==> src/rtl/oclk_sequencer.sv <==
// rtl/oclk_sequencer.sv - burst output-clock generator driving a 2-bit DDR pin pattern
// Defining OCLK_SEQUENCER_ABORT_EN adds i_abort to cut a burst short at the next output-clock boundary.
module oclk_sequencer #(
  parameter int   LGDIV   = 8,
  parameter int   LGCOUNT = 8,
  parameter logic CPOL    = 1'b0
) (
  input  logic               i_clk,
  input  logic               i_reset_n,
  input  logic               i_stb,
  input  logic [LGDIV-1:0]   i_div,
  input  logic [LGCOUNT-1:0] i_count,
`ifdef OCLK_SEQUENCER_ABORT_EN
  input  logic               i_abort,
`endif
  output logic               o_busy,
  output logic               o_done,
  output logic               o_edge,
  output logic [1:0]         o_ddr
);

  typedef enum logic {IDLE, RUN} state_t;

  localparam logic [1:0] PAT_IDLE   = {CPOL, CPOL};
  localparam logic [1:0] PAT_ACTIVE = {~CPOL, ~CPOL};
  localparam logic [1:0] PAT_DDR    = {~CPOL, CPOL};

  state_t               state_q, state_d;
  logic [LGDIV-1:0]     div_q, div_d;
  logic [LGDIV-1:0]     tick_q, tick_d;
  logic [LGCOUNT-1:0]   left_q, left_d;
  logic                 phase_q, phase_d;
  logic                 abort_q, abort_d;
  logic [1:0]           ddr_d;
  logic                 busy_d, done_d, edge_d;

  logic                 abort_in;
  logic                 abort_pend;
  logic                 div_zero;
  logic                 half_end;
  logic                 clk_end;
  logic                 last_clk;

`ifdef OCLK_SEQUENCER_ABORT_EN
  assign abort_in = i_abort;
`else
  assign abort_in = 1'b0;
`endif

  // tick_q counts i_clk cycles within the current half-period; phase_q=1 is the idle-level half.
  // left_q holds the output clocks still to finish, including the one on the pin now.
  assign abort_pend = abort_q || abort_in;
  assign div_zero   = (div_q == '0);
  assign half_end   = (tick_q == div_q - LGDIV'(1));
  assign clk_end    = div_zero || (phase_q && half_end);
  assign last_clk   = (left_q == LGCOUNT'(1)) || abort_pend;

  always_ff @(posedge i_clk) begin
    if (!i_reset_n) begin
      state_q <= IDLE;
      div_q   <= '0;
      tick_q  <= '0;
      left_q  <= '0;
      phase_q <= 1'b0;
      abort_q <= 1'b0;
      o_ddr   <= PAT_IDLE;
      o_busy  <= 1'b0;
      o_done  <= 1'b0;
      o_edge  <= 1'b0;
    end else begin
      state_q <= state_d;
      div_q   <= div_d;
      tick_q  <= tick_d;
      left_q  <= left_d;
      phase_q <= phase_d;
      abort_q <= abort_d;
      o_ddr   <= ddr_d;
      o_busy  <= busy_d;
      o_done  <= done_d;
      o_edge  <= edge_d;
    end
  end

  // Every output is a registered copy of what this block decides for the next cycle.
  always_comb begin
    state_d = state_q;
    div_d   = div_q;
    tick_d  = tick_q;
    left_d  = left_q;
    phase_d = phase_q;
    abort_d = abort_q;
    ddr_d   = PAT_IDLE;
    busy_d  = 1'b0;
    done_d  = 1'b0;
    edge_d  = 1'b0;

    case (state_q)
      IDLE: begin
        if (i_stb) begin
          div_d   = i_div;
          left_d  = i_count;
          tick_d  = '0;
          phase_d = 1'b0;
          abort_d = 1'b0;
          if (i_count == '0) begin
            done_d = 1'b1;
          end else begin
            state_d = RUN;
            busy_d  = 1'b1;
            edge_d  = 1'b1;
            ddr_d   = (i_div == '0) ? PAT_DDR : PAT_ACTIVE;
          end
        end
      end

      RUN: begin
        busy_d  = 1'b1;
        abort_d = abort_pend;
        if (clk_end && last_clk) begin
          state_d = IDLE;
          busy_d  = 1'b0;
          done_d  = 1'b1;
          left_d  = '0;
          tick_d  = '0;
          phase_d = 1'b0;
          abort_d = 1'b0;
        end else if (clk_end) begin
          left_d  = left_q - LGCOUNT'(1);
          tick_d  = '0;
          phase_d = 1'b0;
          edge_d  = 1'b1;
          ddr_d   = div_zero ? PAT_DDR : PAT_ACTIVE;
        end else if (half_end) begin
          tick_d  = '0;
          phase_d = 1'b1;
          ddr_d   = PAT_IDLE;
        end else begin
          tick_d  = tick_q + LGDIV'(1);
          ddr_d   = phase_q ? PAT_IDLE : PAT_ACTIVE;
        end
      end

      default: state_d = IDLE;
    endcase
  end

endmodule

==> config.mk <==
export PLATFORM = asap7
export DESIGN_NAME = oclk_sequencer
export DESIGN_NICKNAME = d
export VERILOG_FILES = /design/src/rtl/oclk_sequencer.sv
export SDC_FILE = /design/constraint.sdc
export NUM_CORES = 1
export LEC_CHECK = 0
export ABC_CLOCK_PERIOD_IN_PS = 660
export BUFFER_PORTS_ARGS = -buffer_cell BUFx2_ASAP7_75t_R
export CORE_UTILIZATION = 30
export CORNER = TC
export CTS_CLUSTER_DIAMETER = 5
export DETAILED_ROUTE_END_ITERATION = 8
export SLEW_MARGIN = 15
export SYNTH_ARGS = -nofsm -noshare
export SYNTH_HDL_FRONTEND = slang
export SYNTH_SLANG_ARGS = --single-unit
==> constraint.sdc <==
# times in ps, capacitances in fF
create_clock -name i_clk -period 660 [get_ports i_clk]
set_input_delay 66 -clock i_clk [delete_from_list [all_inputs] [get_ports i_clk]]
set_output_delay 66 -clock i_clk [all_outputs]
set_load 1 [all_outputs]
==> asap7_excerpts/config.mk <==
# Some lines of asap7/config.mk
# The design's config.mk overrides what is set with ?=.
export DONT_USE_CELLS          = *x1p*_ASAP7* *xp*_ASAP7*
export DONT_USE_CELLS          += SDF* ICG*
export IO_PLACER_H             ?= M4
export IO_PLACER_V             ?= M5
export PLACE_DENSITY ?= 0.60
export MIN_ROUTING_LAYER       ?= M2
export MIN_CLK_ROUTING_LAYER   ?= M4
export MAX_ROUTING_LAYER       ?= M7
==> asap7_excerpts/tech.lef <==
# Some lines of asap7/lef/asap7_tech_1x_201209.lef
LAYER M1
  TYPE ROUTING ;
  DIRECTION VERTICAL ;
  PITCH 0.036 ;
  WIDTH 0.018 ;
END M1
LAYER M2
  TYPE ROUTING ;
  DIRECTION HORIZONTAL ;
  WIDTH 0.018 ;
  PITCH 0.045 0.036 ;
END M2
LAYER M3
  TYPE ROUTING ;
  DIRECTION VERTICAL ;
  PITCH 0.036 ;
  WIDTH 0.018 ;
END M3
LAYER M4
  TYPE ROUTING ;
  DIRECTION HORIZONTAL ;
  PITCH 0.048 ;
  WIDTH 0.024 ;
END M4
LAYER M5
  TYPE ROUTING ;
  DIRECTION VERTICAL ;
  PITCH 0.048 ;
  WIDTH 0.024 ;
END M5
LAYER M6
  TYPE ROUTING ;
  DIRECTION HORIZONTAL ;
  PITCH 0.064 ;
  WIDTH 0.032 ;
END M6
LAYER M7
  TYPE ROUTING ;
  DIRECTION VERTICAL ;
  PITCH 0.064 ;
  WIDTH 0.032 ;
  TYPE ROUTING ;
  DIRECTION VERTICAL ;
END M7
# Some lines of asap7/lef/asap7sc7p5t_28_R_1x_220121a.lef
SITE asap7sc7p5t
  CLASS CORE ;
  SIZE 0.054 BY 0.270 ;
END asap7sc7p5t
==> asap7_excerpts/setRC.tcl <==
# Some lines of asap7/setRC.tcl
# Resistance in kohm and capacitance in fF, per um of wire. Final timing uses extracted values instead.
set_layer_rc -layer M2 -resistance 4.62311E-02 -capacitance 1.84542E-01
set_layer_rc -layer M3 -resistance 3.63251E-02 -capacitance 1.53955E-01
set_layer_rc -layer M4 -resistance 2.03083E-02 -capacitance 1.89434E-01
set_layer_rc -layer M5 -resistance 1.93005E-02 -capacitance 1.71593E-01
set_layer_rc -layer M6 -resistance 1.18619E-02 -capacitance 1.76146E-01
set_layer_rc -layer M7 -resistance 1.25311E-02 -capacitance 1.47030E-01
set_wire_rc -signal -resistance 3.23151E-02 -capacitance 1.73323E-01
set_wire_rc -clock -resistance 5.13971E-02 -capacitance 1.44549E-01
==> asap7_excerpts/cells.lib <==
/* Parts of the Liberty data used for synthesis and timing (excerpt, values as in the source).
   Cells: for some kinds of gate, the type with the most total area after synthesis of run 1. It
   also covers part of the worst setup path after layout of run 1. Delay tables are given for some
   arcs of that path, cut to the rows and columns near its slews and loads. The other tables are
   samples, cut to their first index points. All files have the units and conditions of the first.
   Everything else is left out. */
/* asap7/lib/NLDM/asap7sc7p5t_AO_RVT_TT_nldm_211120.lib.gz */
library (asap7sc7p5t_AO_RVT_TT_nldm_211120) {
  delay_model : table_lookup;
  capacitive_load_unit (1,ff);
  leakage_power_unit : "1pW";
  time_unit : "1ps";
  voltage_unit : "1V";
  nom_temperature : 25;
  nom_voltage : 0.7;
  operating_conditions (PVT_0P7V_25C) {
    process : 1;
    temperature : 25;
    voltage : 0.7;
  }
  cell (AO21x1_ASAP7_75t_R) {
    area : 0.08748;
    leakage_power () {
      value : 121.333;
    }
    pin (Y) {
      direction : output;
      function : "(A1 * A2) + (B)";
    }
    pin (A1) {
      direction : input;
      capacitance : 0.556025;
    }
    pin (A2) {
      direction : input;
      capacitance : 0.57002;
    }
    pin (B) {
      direction : input;
      capacitance : 0.570737;
    }
  }
}
/* asap7/lib/NLDM/asap7sc7p5t_INVBUF_RVT_TT_nldm_220122.lib.gz */
library (asap7sc7p5t_INVBUF_RVT_TT_nldm_211120) {
  lu_table_template (delay_template_7x7_x1) {
    variable_1 : input_net_transition;
    variable_2 : total_output_net_capacitance;
  }
  cell (BUFx2_ASAP7_75t_R) {
    area : 0.0729;
    pin (Y) {
      direction : output;
      function : "A";
      timing () {
        related_pin : "A";
        timing_sense : positive_unate;
        timing_type : combinational;
        cell_fall (delay_template_7x7_x1) {
          index_1 ("40, 80, 160");
          index_2 ("1.44, 2.88, 5.76");
          values ( \
            "30.2713, 33.4216, 38.7057", \
            "39.1506, 42.5447, 48.1008", \
            "51.4428, 55.2048, 61.1634" \
          );
        }
      }
    }
    pin (A) {
      direction : input;
      capacitance : 0.534279;
    }
  }
  cell (INVx1_ASAP7_75t_R) {
    area : 0.04374;
    pin (Y) {
      direction : output;
      function : "!A";
      timing () {
        related_pin : "A";
        timing_sense : negative_unate;
        timing_type : combinational;
        cell_fall (delay_template_7x7_x1) {
          index_1 ("160, 320");
          index_2 ("2.88, 5.76, 11.52");
          values ( \
            "44.3655, 63.7283, 92.1292", \
            "58.5851, 85.3283, 124.678" \
          );
        }
      }
    }
    pin (A) {
      direction : input;
      capacitance : 0.619928;
    }
  }
}
/* asap7/lib/NLDM/asap7sc7p5t_OA_RVT_TT_nldm_211120.lib.gz */
library (asap7sc7p5t_OA_RVT_TT_nldm_211120) {
  cell (OA211x2_ASAP7_75t_R) {
    area : 0.11664;
    leakage_power () {
      value : 158.446;
    }
    pin (Y) {
      direction : output;
      function : "(A1 * B * C) + (A2 * B * C)";
    }
    pin (A1) {
      direction : input;
      capacitance : 0.488092;
    }
    pin (A2) {
      direction : input;
      capacitance : 0.516908;
    }
    pin (B) {
      direction : input;
      capacitance : 0.393812;
    }
    pin (C) {
      direction : input;
      capacitance : 0.404454;
    }
  }
}
/* asap7/lib/NLDM/asap7sc7p5t_SEQ_RVT_TT_nldm_220123.lib */
library (asap7sc7p5t_SEQ_RVT_TT_nldm_220123) {
  lu_table_template (delay_template_7x7) {
    variable_1 : input_net_transition;
    variable_2 : total_output_net_capacitance;
  }
  power_lut_template (passive_power_template_7x1) {
    variable_1 : input_transition_time;
  }
  cell (DFFHQNx1_ASAP7_75t_R) {
    area : 0.2916;
    leakage_power () {
      value : 229.737;
    }
    pin (QN) {
      direction : output;
      function : "IQN";
      timing () {
        related_pin : "CLK";
        timing_sense : non_unate;
        timing_type : rising_edge;
        cell_rise (delay_template_7x7) {
          index_1 ("10, 20, 40");
          index_2 ("11.52, 23.04");
          values ( \
            "98.3684, 144.016", \
            "101.628, 147.28", \
            "107.046, 152.682" \
          );
        }
      }
    }
    pin (CLK) {
      direction : input;
      capacitance : 0.474736;
      internal_power () {
        when : "(!D * !QN)";
        fall_power (passive_power_template_7x1) {
          index_1 ("5, 10, 20");
          values ( \
            "0.573837, 0.570405, 0.564506" \
          );
        }
      }
    }
    pin (D) {
      direction : input;
      capacitance : 0.558822;
    }
    ff (IQN,IQNN) {
      clocked_on : "CLK";
      next_state : "!D";
    }
  }
}
/* asap7/lib/NLDM/asap7sc7p5t_SIMPLE_RVT_TT_nldm_211120.lib.gz */
library (asap7sc7p5t_SIMPLE_RVT_TT_nldm_211120) {
  cell (NAND2x1_ASAP7_75t_R) {
    area : 0.08748;
    leakage_power () {
      value : 91.2355;
    }
    pin (Y) {
      direction : output;
      function : "(!A) + (!B)";
    }
    pin (A) {
      direction : input;
      capacitance : 0.990183;
    }
    pin (B) {
      direction : input;
      capacitance : 0.990331;
    }
  }
  cell (XOR2x2_ASAP7_75t_R) {
    area : 0.16038;
    leakage_power () {
      value : 239.295;
    }
    pin (Y) {
      direction : output;
      function : "(A * !B) + (!A * B)";
    }
    pin (A) {
      direction : input;
      capacitance : 0.920837;
    }
    pin (B) {
      direction : input;
      capacitance : 0.972031;
    }
  }
}
# Yosys cells after proc, flatten, opt, wreduce, memory -nomap -nowiden
# Index checks and enable logic that the tools add are counted.
dict set report op_classes {
  add_sub_neg 3
  n_eq_ne 6
  n_mux 36
  bitwise 1
  n_reduce_logical 11
}
# cell n
set op_table {}
lappend op_table {{two-way mux 8 bit} 7}
lappend op_table {{case mux 8 bit (2 select lines)} 2}
lappend op_table {{zero test 8 bit} 3}
lappend op_table {{subtractor 8 x 1 -> 8 bit (second input constant)} 2}
lappend op_table {{two-way mux 1 bit} 15}
lappend op_table {{two-way mux 2 bit} 6}
lappend op_table {{case mux 1 bit (2 select lines)} 5}
lappend op_table {{adder 8 x 1 -> 8 bit (second input constant)} 1}
lappend op_table {{== test 8 x 1 -> 1 bit (second input constant)} 1}
lappend op_table {{== test 8 bit} 1}
lappend op_table {{AND reduction 2 bit} 4}
lappend op_table {{!= test 4 x 1 -> 1 bit (second input constant)} 1}
lappend op_table {{case mux 2 bit (2 select lines)} 1}
lappend op_table {{!= test 3 x 1 -> 1 bit (second input constant)} 1}
lappend op_table {{logical AND 1 bit} 2}
lappend op_table {{logical OR 1 bit} 2}
lappend op_table {{!= test 2 x 1 -> 1 bit (second input constant)} 1}
lappend op_table {{!= test 2 bit (second input constant)} 1}
lappend op_table {{inverter 1 bit} 1}
dict set report totals {
  regBits 31
  input_bits 19
  output_inout_bits 5
  elab_cells 66
}

# Depth between registers and ports, before layout
# Gate-level depths: netlist of run 1.
dict set report logic_depth {
  depth_word 7
  mapped_depth 7
  depth_no_buf 6
}

# Least setup slack after synthesis of run 1
# Ideal clock, no wire load.
dict set report synth_timing {
  path_type {register -> register}
  start {reg div_q[3]}
  end {reg left_q[0]}
  setup_time_ps 6.3
  arrival_time_ps 295.5
  t_required_ps 653.7
  slack_ps 358.2
  stages_incl_launch_ff 8
  n_path_buf 1
  synth_period_minus_slack_ps 301.8
  cell_sequence {DFFHQNx1 > BUFx4f > AND4x1 > XNOR2x2 > OA31x2 > OR4x2 > AO21x1 > OA221x2}
}
dict set report synth_between {
  elab_chain_len 7
  word_cells_on_any_way 10
  cone_classes {add/sub: 1; eq/ne: 2; mux: 2; reduce/logical: 5}
}
# element line
set synth_rtl {}
lappend synth_rtl {{from (decl)} 29} ;# logic [LGDIV-1:0] div_q, div_d;
lappend synth_rtl {{from (signal assigned)} 72} ;# div_q <= div_d;
lappend synth_rtl {{subtractor 8 x 1 -> 8 bit} 54} ;# assign half_end = (tick_q == div_q - LGDIV'(1));
lappend synth_rtl {{== test 8 bit} 54}
lappend synth_rtl {{logical AND 1 bit} 55} ;# assign clk_end = div_zero || (phase_q && half_end);
lappend synth_rtl {{logical OR 1 bit *} 55}
lappend synth_rtl {{logical AND 1 bit} 119} ;# if (clk_end && last_clk) begin
lappend synth_rtl {{two-way mux 8 bit / != test 3 x 1 -> 1 bit (equally long branches)} n/a}
lappend synth_rtl {{case mux 8 bit (2 select lines) / AND reduction 2 bit (equally long branches)} n/a}
lappend synth_rtl {{to (signal assigned)} 74} ;# left_q <= left_d;
lappend synth_rtl {{to (decl)} 31} ;# logic [LGCOUNT-1:0] left_q, left_d;
# Every way passes the cells marked *; elsewhere a longest branch is shown, timed or not.
# A chain may end at the register's enable or synchronous reset.

# Use of the excerpt's cells after synthesis of run 1
# lib_cell n total_area_um2
set synth_cells_by_type {}
lappend synth_cells_by_type {DFFHQNx1 30 8.748}
lappend synth_cells_by_type {XOR2x2 11 1.764}
lappend synth_cells_by_type {NAND2x1 20 1.750}
lappend synth_cells_by_type {OA211x2 13 1.516}
lappend synth_cells_by_type {AO21x1 14 1.225}
lappend synth_cells_by_type {INVx1 21 0.919}
lappend synth_cells_by_type {BUFx2 6 0.437}
lappend synth_cells_by_type {{types not in the excerpt (26)} 104 12.758}
lappend synth_cells_by_type {{all cells} 219 29.116}

# Cell delays on the worst setup path of the routed design of run 1
# Loads are pin plus wire capacitance. Wire resistance can move a delay away from a plain table lookup.
dict set report layout_launch {
  path_type {register -> output}
  launch_clk_at_ps 49.9
}
# lib_cell pins edge_in_out input_wire_delay_ps input_transition_ps load_fF cell_delay_ps
set layout_path_arcs {}
lappend layout_path_arcs {DFFHQNx1 {CLK to QN} {rise to rise} 0.0 29.8 19.38 133.0}
lappend layout_path_arcs {INVx1 {A to Y} {rise to fall} 5.0 187.0 5.61 65.9}
lappend layout_path_arcs {BUFx2 {A to Y} {fall to fall} 0.6 79.8 1.15 38.4}
dict set report layout_capture {
  arrival_time_ps 292.9
  t_required_ps 594.0
  slack_ps 301.1
}

==> results of run 1 <==
-- per-layer routing --
layer,wire length [um],GRT usage,vias to the layer above
M4,39,0.0157,17
M1,-,-,832
M5,14,0.00934,0
M6,0,0,0
M3,251,0.0925,84
M7,0,0,-
M2,232,0.115,1097
-- cell type report --
class | count | area [um^2]
inverters | 21 | 0.919
fillers | 439 | 62.2
repair buffers | 23 | 1.68
flip-flops and latches | 30 | 8.75
clock buffers | 8 | 0.714
multi-input cells | 159 | 18.6
well taps | 72 | 2.10
-- per-stage QoR --
| step | setup slack (ps) | utilization |
|---|---|---|
| floorplan | 358 | - |
| global placement | 324 | 0.337 |
| detailed placement | 322 | 0.337 |
| CTS | 300 | 0.345 |
| global route | 286 | 0.345 |
| finish | 301 | 0.345 |
-- logic make-up after synthesis --
| kind of cell | synth area share |
|---|---|
| simple gates | 0.257 |
| flops | 0.300 |
| xor+xnor | 0.116 |
| compound gates | 0.266 |
| buf+inv | 0.0606 |
-- flip-flops by register name (all words and copies together) (netlist names) --
register	count
o_done	1
o_edge	1
phase_q	1
tick_q	8
o_ddr	2
state_q	1
div_q	8
left_q	8
-- how the worst max path moves through the flow --
stage / end / slack (ps)
2_1_floorplan: left_q[0]$_SDFFE_PN0P_ / 358
3_3_place_gp: tick_q[7]$_SDFFE_PN0P_ / 324
3_5_place_dp: tick_q[7]$_SDFFE_PN0P_ / 322
4_1_cts: o_busy / 300
5_1_grt: o_busy / 286
6_report: o_busy / 301
-- layout by cell type, fill, tap and decap left out, types with 5 or more instances in the layout --
master,synthesis,final
AO21x1,14,14
BUFx2,6,28
OA211x2,13,13
DFFHQNx1,30,30
OA21x2,9,9
NAND2x1,20,20
AND2x2,12,12
AND3x1,11,11
INVx1,21,21
XOR2x2,11,11
XNOR2x2,10,10
AND4x1,8,8
OR4x1,5,5
-- power by group --
| group | switching [mW] | total, mW | internal (mW) |
|---|---|---|---|
| Sequential | 0.00907 | 0.0711 | 0.0620 |
| Combinational | 0.0292 | 0.0648 | 0.0355 |
| Clock | 0.0192 | 0.0351 | 0.0159 |
| Total | 0.0575 | 0.171 | 0.113 |
==> summary.md, run 1 <==
| Metric | Value |
|---|---|
| H-tree depth | 2 |
| Grt ovf | 0 |
| Global-route wire length before repair | 869 um |
| Max cap viols | 0 |
| Flops & latches, synth | 30 |
| Drc violations | 0 |
| Leak pwr | 24.9 nW |
| Crit Path Max Fanout | 23 |
| Vias in the first global route | 1,873 |
| Post-synthesis average cell area | 0.133 um^2 |
| Clock sinks | 30 |
| Top post-synthesis cells by area | DFFHQNx1 (30%), XOR2x2 (6.1%), NAND2x1 (6.0%) |
| Worst endpoint data arrival time | 293 ps |
| Slew margin rel. | 0.415 |
| TritonCTS Buffers | 5 |
| CP max stage cell | DFFHQNx1 |
| Status | completed |
| IR drop worst, VDD | 1480 uV |
| Setup tns final | 0 ps |
| Pwr Total | 171 uW |
| Cts repair resizes | 0 |
| Detailed Route WL | 537 um |
| Drt via density | 6.49 |
| TritonCTS clock tree | done |
| Cell with the most instances after synthesis | DFFHQNx1 |
| Drt initial violations | slightly above 60 |
| Gpl congestion | 0.565 |
| Routed len/inst | around 1.7 um |
| TritonRoute pass-1 iters | 4 |
| Yosys cell types | 33 |
| Synth Warn # | 1 |
| Slew @ Worst Pin | 187 ps |
| Slowest Stage Delay on Critical Path | roughly 130 ps |
| Post-Layout Cell Count | 313 |
| RSZ-0062 raised after global routing | false |
| # diodes | 0 |
| Endpoint type of the worst setup path | primary output |
| Post-synth top cells | DFFHQNx1 (30), INVx1 (21), NAND2x1 (20) |
| CTS max path bufs | 2 |
| Antenna Nets Post-Route | 0 |
| Ys async rst share | 0 |
| Final worst path period need | 359 ps |
| Cells after DPL | 305 |
| Die Y | 11.9 um |
| Reg2reg setup slack | 316 ps |
| Family with the most delay on the worst path | flip-flops |
| Synth area leader | DFFHQNx1 |
| Die Area | 140 um^2 |
| Mapped cell area | 29.1 um^2 |
| Synth Net Count | 238 |
| CP cell instances | INVx1, BUFx2 |
| Worst setup startpoint | state_q$_SDFF_PN0_ |
| CTS Root Cell | BUFx2 |
| Layout cell share with drive strength beyond 1 | 0.415 |
| Hpwl dp | 413 um |
| Cells after synthesis | 219 |
| Hold_sp | i_div[5] |
| Final setup viols | 0 |
| Hold Path Stages | 2 |
| Synth-to-Final Area Change | 12.5% |
| FF-to-FF Start | state_q$_SDFF_PN0_ |
| Reg-to-Reg End | tick_q[7]$_SDFFE_PN0P_ |
| Hold-fix buffers at CTS | 0 |
| Total core area | about 95 um^2 |
| Final period utilization | 0.544 |
| Die width | 11.9 um |
| Final hold violations | 0 |
| Ys flop type | DFFHQNx1 |
| Largest net degree at the start of global routing | 24 |
| Fin area | 32.8 um^2 |
| Core Rows | 36 |
| Post-synth top area share | 0.300 |
| Type of the worst min-delay path | input pin to flip-flop |
| Levels on crit path | 2 |
| Worst Hold Endpoint | div_q[5]$_SDFFE_PN0P_ |
| Max-slew violations | 0 |
| Worst Reg-to-Reg Cells | 5 |
| GR Util All Layers | 0.0477 |
| Fmax | 2790 MHz |
| Starting Density | 0.306 |
| Via count of the routed design | ~2,000 |
| CTS clk-pin slew, worst paths | 30 ps |
| Power Density | 5220 mW/mm^2 |
| Post-CTS Setup Inserts | 0 |
| Worst skew pair latency | 51 ps |
| Clock skew | 4.59 ps |
| CP required | 594 ps |
| Area post-placement | 32.0 um^2 |
| Final nets | approximately 260 |
| # port buffers | 23 |
| Crit path buf inv count | 2 |
| Startpoint Class | flip-flop |
| Num ports | 24 |
| Final hold slack | around 45 ps |
| Sequential area share after synthesis | 0.300 |
| Crit path kind | flip-flop to primary output |
No activity file was read; power rests on OpenSTA's default activity.
==> run 2, diff against run 1 <==
ABC_CLOCK_PERIOD_IN_PS = 340   (was 660)
clock period = 340 ps   (was 660 ps; I/O delays follow)
==> run 2 against run 1 <==
  * Non-clock buffer count increased by 4
  * Die area is the same
  * Wire length shrank 3.5%
  * Global-route usage shrank 0.14 points
  * Combinational power up 100%
  * Design area rose by 1.2%
  * Clock power grew 100%
  * Register-to-register slack got worse by 300 ps
  * Via count down 0.34%
  * Hold slack got worse by 33 ps
  * Power is 97% higher
  * Clock skew is 0.61 ps lower
  * Critical path type is now flip-flop to flip-flop
  * Largest power group unchanged
==> summary.md, run 2 (synthesized netlist as in run 1, its figures left out) <==
| Metric | Value |
|---|---|
| Hold-fix buffers at CTS | 0 (unchanged) |
| Die width | 11.9 um (unchanged) |
| CP cell instances | AND4x1, XNOR2x2, OA31x2, OR4x2, AO21x1, OA221x2 (was INVx1, BUFx2) |
| RSZ-0062 raised after global routing | false (unchanged) |
| Total core area | 95.0 um^2 (unchanged) |
| Gpl congestion | 0.550 (was 0.565) |
| Die Area | 140 um^2 (unchanged) |
| Endpoint type of the worst setup path | flip-flop (was primary output) |
| Via count of the routed design | 2,023 (was 2,030) |
| # port buffers | 23 (unchanged) |
| Area post-placement | 32.4 um^2 (was 32.0 um^2) |
| Synth-to-Final Area Change | 13.9% (was 12.5%) |
| Final period utilization | 0.967 |
| Starting Density | 0.306 (unchanged) |
| Drt via density | 6.38 (was 6.49) |
| # diodes | 0 (unchanged) |
| TritonCTS clock tree | done (unchanged) |
| Slew margin rel. | 0.552 (was 0.415) |
| Crit path kind | flip-flop to flip-flop (was flip-flop to primary output) |
| Hpwl dp | 406 um (was 413 um) |
| IR drop worst, VDD | 2620 uV (was 1480 uV) |
| Final hold violations | 0 (unchanged) |
| Crit Path Max Fanout | 8 (was 23) |
| Fin area | 33.2 um^2 (was 32.8 um^2) |
| Detailed Route WL | 518 um (was 537 um) |
| Slowest Stage Delay on Critical Path | 82 ps (was 133 ps) |
| Status | completed (unchanged) |
| Clock sinks | 30 (unchanged) |
| Max-slew violations | 0 (unchanged) |
| Layout cell share with drive strength beyond 1 | 0.424 (was 0.415) |
| Post-CTS Setup Inserts | 0 (unchanged) |
| Die Y | 11.9 um (unchanged) |
| Worst endpoint data arrival time | 377 ps (was 293 ps) |
| Slew @ Worst Pin | 143 ps (was 187 ps) |
| Max cap viols | 0 (unchanged) |
| Routed len/inst | 1.63 um (was 1.72 um) |
| Fmax | about 3000 MHz |
| Grt ovf | 0 (unchanged) |
| H-tree depth | 2 (unchanged) |
| Final worst path period need | about 330 ps |
| Largest net degree at the start of global routing | 24 (unchanged) |
| Setup tns final | 0 ps (unchanged) |
| Cts repair resizes | 0 (unchanged) |
| CTS max path bufs | 2 (unchanged) |
| Top Registers | div_q x8, left_q x8, tick_q x8 (unchanged) |
| Drc violations | 0 (unchanged) |
| TritonRoute pass-1 iters | 4 (unchanged) |
| TritonCTS Buffers | 5 (unchanged) |
| Worst skew pair latency | 50 ps (was 51 ps) |
| CTS Root Cell | BUFx2 (unchanged) |
| CTS clk-pin slew, worst paths | 30 ps (about the same) |
| Type of the worst min-delay path | input pin to flip-flop (unchanged) |
| Startpoint Class | flip-flop (unchanged) |
| Clock skew | 3.98 ps (was 4.59 ps) |
| Final nets | 263 (was 259) |
| Global-route wire length before repair | 837 um (was 869 um) |
| Crit path buf inv count | 0 (was 2) |
| CP max stage cell | DFFHQNx1 (unchanged) |
| Commonest non-fill, non-tap cell in the layout | DFFHQNx1 (unchanged) |
| Drt initial violations | 36 (was 61) |
| GR Util All Layers | 0.0463 (was 0.0477) |
| Family with the most delay on the worst path | simple AND/OR/NAND/NOR gates (was flip-flops) |
| CP required | 388 ps (was 594 ps) |
| Num ports | 24 (unchanged) |
| Core Rows | 36 (unchanged) |
| Commonest non-fill, non-tap cells in the layout | DFFHQNx1 (30), BUFx2 (29), INVx1 (21) (was DFFHQNx1 (30), BUFx2 (28), INVx1 (21)) |
| Final setup viols | 0 (unchanged) |
| Leak pwr | 25.5 nW (was 24.9 nW) |
| Power Density | 10,200 mW/mm^2 (was 5220 mW/mm^2) |
| Vias in the first global route | 1,827 (was 1,873) |
| Antenna Nets Post-Route | 0 (unchanged) |
## run 2: path summary, 6_finish.rpt
path         slack, ps  cells past startpoint                   start                      to
max                 11                      6   div_q[3]$_SDFFE_PN0P_  left_q[0]$_SDFFE_PN0P_
min                 12                      2                i_div[3]   div_q[3]$_SDFFE_PN0P_
max reg2reg         11                      6   div_q[3]$_SDFFE_PN0P_  left_q[0]$_SDFFE_PN0P_
min reg2reg         71                      2  tick_q[4]$_SDFFE_PN0P_  tick_q[4]$_SDFFE_PN0P_
## run 2: power by group
group	total, mW	switching [mW]	leakage, nW	internal (mW)
sequential	0.135	0.0143	6.73	0.120
combinational	0.131	0.0603	17.9	0.0708
clock	0.0718	0.0364	0.853	0.0354
## run 2: area by class of cell
class,count,area (um^2)
Sequential cell,30,8.75
Clock buffer,8,0.758
Inverter,21,0.919
Multi-Input combinational cell,159,18.6
Fill cell,433,61.8
Tap cell,72,2.10
Timing Repair Buffer,27,2.03
## run 2: metrics by stage
stage	cells	util	setup WS (ps)	hold WS (ps)	power [mW]
floorplan	219	-	38.2	53.4	0.253
global placement	309	0.341	20.5	70.8	0.270
detailed placement	309	0.341	17.4	71.1	0.270
CTS	317	0.349	11.8	11.5	0.339
global route	317	0.349	2.57	8.78	0.350
finish	317	0.349	11.1	12.3	0.338
## run 2: layer usage
metal  wire length, um  global-route usage
M2                 223               0.113
M3                 238              0.0867
M4                  42              0.0174
M5                  14             0.00904
M6                   0                   0
M7                   0                   0
==> run 3, diff against run 2 <==
CTS_BUF_LIST = BUFx8_ASAP7_75t_R BUFx16f_ASAP7_75t_R   (was default)
==> run 3 against run 2 <==
  * Non-clock buffer count unchanged
  * Wire length up 1.4%
  * Critical path depth unchanged
  * Combinational power about the same
  * First-iteration DRC count up 5.6%
  * Flip-flop and latch count unchanged
  * Via count about the same
  * Register-to-register slack better by 2 ps
  * Die area unchanged
  * Power up 8.7%
  * Sequential power about the same
  * Design area up 1.2%
  * Largest power group unchanged
==> summary.md, run 3 (synthesized netlist as in run 1, its figures left out) <==
| Metric | Value |
|---|---|
| Status | completed (unchanged) |
| Slew @ Worst Pin | 145 ps (was 143 ps) |
| Synth-to-Final Area Change | 15.2% (was 13.9%) |
| Routed len/inst | 1.66 um (was 1.63 um) |
| Grt ovf | 0 (unchanged) |
| Antenna Nets Post-Route | 0 (unchanged) |
| Post-CTS Setup Inserts | 0 (unchanged) |
| Hold-fix buffers at CTS | 0 (unchanged) |
| Gpl congestion | 0.550 (unchanged) |
| Final setup viols | 0 (unchanged) |
| Worst skew pair latency | 47 ps (was 50 ps) |
| Leak pwr | 26.2 nW (was 25.5 nW) |
| Die Area | 140 um^2 (unchanged) |
| Fill count | 432 (was 433) |
| Hold Path Stages | 2 (unchanged) |
| Via count of the routed design | 2,024 (was 2,023) |
| TritonCTS clock tree | done (unchanged) |
| Crit path kind | flip-flop to flip-flop (unchanged) |
| Family with the most delay on the worst path | simple AND/OR/NAND/NOR gates (unchanged) |
| Drt initial violations | 38 (was 36) |
| Top Registers | div_q x8, left_q x8, tick_q x8 (unchanged) |
| CP cell instances | AND4x1, XNOR2x2, OA31x2, OR4x2, AO21x1, OA221x2 (unchanged) |
| Type of the worst min-delay path | input pin to flip-flop (unchanged) |
| IR drop worst, VDD | 2530 uV (was 2620 uV) |
| # diodes | 0 (unchanged) |
| Final period utilization | 0.960 (was 0.967) |
| # port buffers | 23 (unchanged) |
| Final worst path period need | 327 ps (was 329 ps) |
| Reg2reg setup slack | 13 ps (was 11 ps) |
| Fmax | 3060 MHz (was 3040 MHz) |
| Crit Path Max Fanout | 8 (unchanged) |
| Vias in the first global route | 1,836 (was 1,827) |
| Die Y | 11.9 um (unchanged) |
| Setup tns final | 0 ps (unchanged) |
| Hpwl dp | 406 um (unchanged) |
| H-tree depth | 2 (unchanged) |
| Clock sinks | 30 (unchanged) |
| Detailed Route WL | 525 um (was 518 um) |
| Drt via density | 6.38 (about the same) |
| Largest net degree at the start of global routing | 24 (unchanged) |
| FF-to-FF Start | div_q[3]$_SDFFE_PN0P_ (unchanged) |
| Core Rows | 36 (unchanged) |
| CTS Root Cell | BUFx8 (was BUFx2) |
| Final hold violations | 0 (unchanged) |
| Endpoint type of the worst setup path | flip-flop (unchanged) |
| Num ports | 24 (unchanged) |
| Commonest non-fill, non-tap cells in the layout | DFFHQNx1 (30), BUFx2 (23), INVx1 (22) (was DFFHQNx1 (30), BUFx2 (29), INVx1 (21)) |
| TritonCTS Buffers | 5 (unchanged) |
| CTS clk-pin slew, worst paths | 14 ps (was 30 ps) |
| Max-slew violations | 0 (unchanged) |
| Cts repair resizes | 0 (unchanged) |
| GR Util All Layers | 0.0465 (was 0.0463) |
| Total core area | 95.0 um^2 (unchanged) |
| Layout cell share with drive strength beyond 1 | 0.420 (was 0.424) |
| Worst endpoint data arrival time | 369 ps (was 377 ps) |
| Slowest Stage Delay on Critical Path | 77 ps (was 82 ps) |
| Die width | 11.9 um (unchanged) |
| RSZ-0062 raised after global routing | false (unchanged) |
| Global-route wire length before repair | 840 um (was 837 um) |
| Clock skew | 1.81 ps (was 3.98 ps) |
| Slew margin rel. | 0.546 (was 0.552) |
| Worst Hold Endpoint | div_q[3]$_SDFFE_PN0P_ (unchanged) |
| Commonest non-fill, non-tap cell in the layout | DFFHQNx1 (unchanged) |
| Startpoint Class | flip-flop (unchanged) |
| Final core utilization | 0.353 (was 0.349) |
| CP max stage cell | DFFHQNx1 (unchanged) |
| Reg-to-Reg End | left_q[0]$_SDFFE_PN0P_ (unchanged) |
| CP required | 383 ps (was 388 ps) |
| Pwr Total | 367 uW (was 338 uW) |
| Final nets | 263 (unchanged) |
| Worst Reg-to-Reg Cells | 6 (unchanged) |
| CTS max path bufs | 2 (unchanged) |
| Max cap viols | 0 (unchanged) |
| Starting Density | 0.306 (unchanged) |
| Hold_sp | i_div[3] (unchanged) |
| Drc violations | 0 (unchanged) |
| TritonRoute pass-1 iters | 2 (was 4) |
| Power Density | 10,900 mW/mm^2 (was 10,200 mW/mm^2) |
| Crit path buf inv count | 0 (unchanged) |
==> run 3: cell count changes in the layout (fill, tap and decap cells not counted) <==
cell	delta
BUFx10	-1
BUFx2	-6
BUFx4f	-1
BUFx8	+6
INVx1	+1
INVx2	+1
==> run 3: how the worst max path moves through the flow <==
stage	depth (start not counted)	from	end
5_1_grt	6	div_q[3]$_SDFFE_PN0P_	left_q[0]$_SDFFE_PN0P_
6_report	6	div_q[3]$_SDFFE_PN0P_	left_q[0]$_SDFFE_PN0P_
3_3_place_gp	6	div_q[3]$_SDFFE_PN0P_	left_q[0]$_SDFFE_PN0P_
3_5_place_dp	6	div_q[3]$_SDFFE_PN0P_	left_q[0]$_SDFFE_PN0P_
2_1_floorplan	7	div_q[3]$_SDFFE_PN0P_	left_q[0]$_SDFFE_PN0P_
4_1_cts	6	div_q[3]$_SDFFE_PN0P_	left_q[0]$_SDFFE_PN0P_
==> run 3: where the power goes <==
group | internal [mW] | switching [mW]
Sequential | 0.122 | 0.0143
Clock | 0.0609 | 0.0387
Combinational | 0.0708 | 0.0604
==> run 3: final cells by class <==
cell class	instances	area (um^2)	area share
multi-input cells	159	18.6	0.555
flip-flops and latches	30	8.75	0.261
well taps	72	2.10	0.0626
repair buffers	27	2.03	0.0604
clock buffers	6	1.05	0.0313
inverters	21	0.919	0.0274
clock inverters	2	0.102	0.00304
==> run 3: routing by layer <==
layer  up-vias  track usage  wire length, um
M6           0            0                0
M3          89       0.0869              242
M7           -            0                0
M2        1075        0.114              230
M5           0      0.00994               15
M1         840            -                -
M4          20       0.0166               36
==> run 3: per-stage QoR <==
stage	setup slack, ps	area [um^2]	hold slack [ps]	std cells
2_1_floorplan	38.2	29.1	53.4	219
3_3_place_gp	20.5	32.4	70.8	309
3_5_place_dp	17.4	32.4	71.1	309
4_1_cts	13.9	33.5	20.1	317
5_1_grt	4.01	33.5	19.5	317
6_report	13.5	33.5	20.8	317
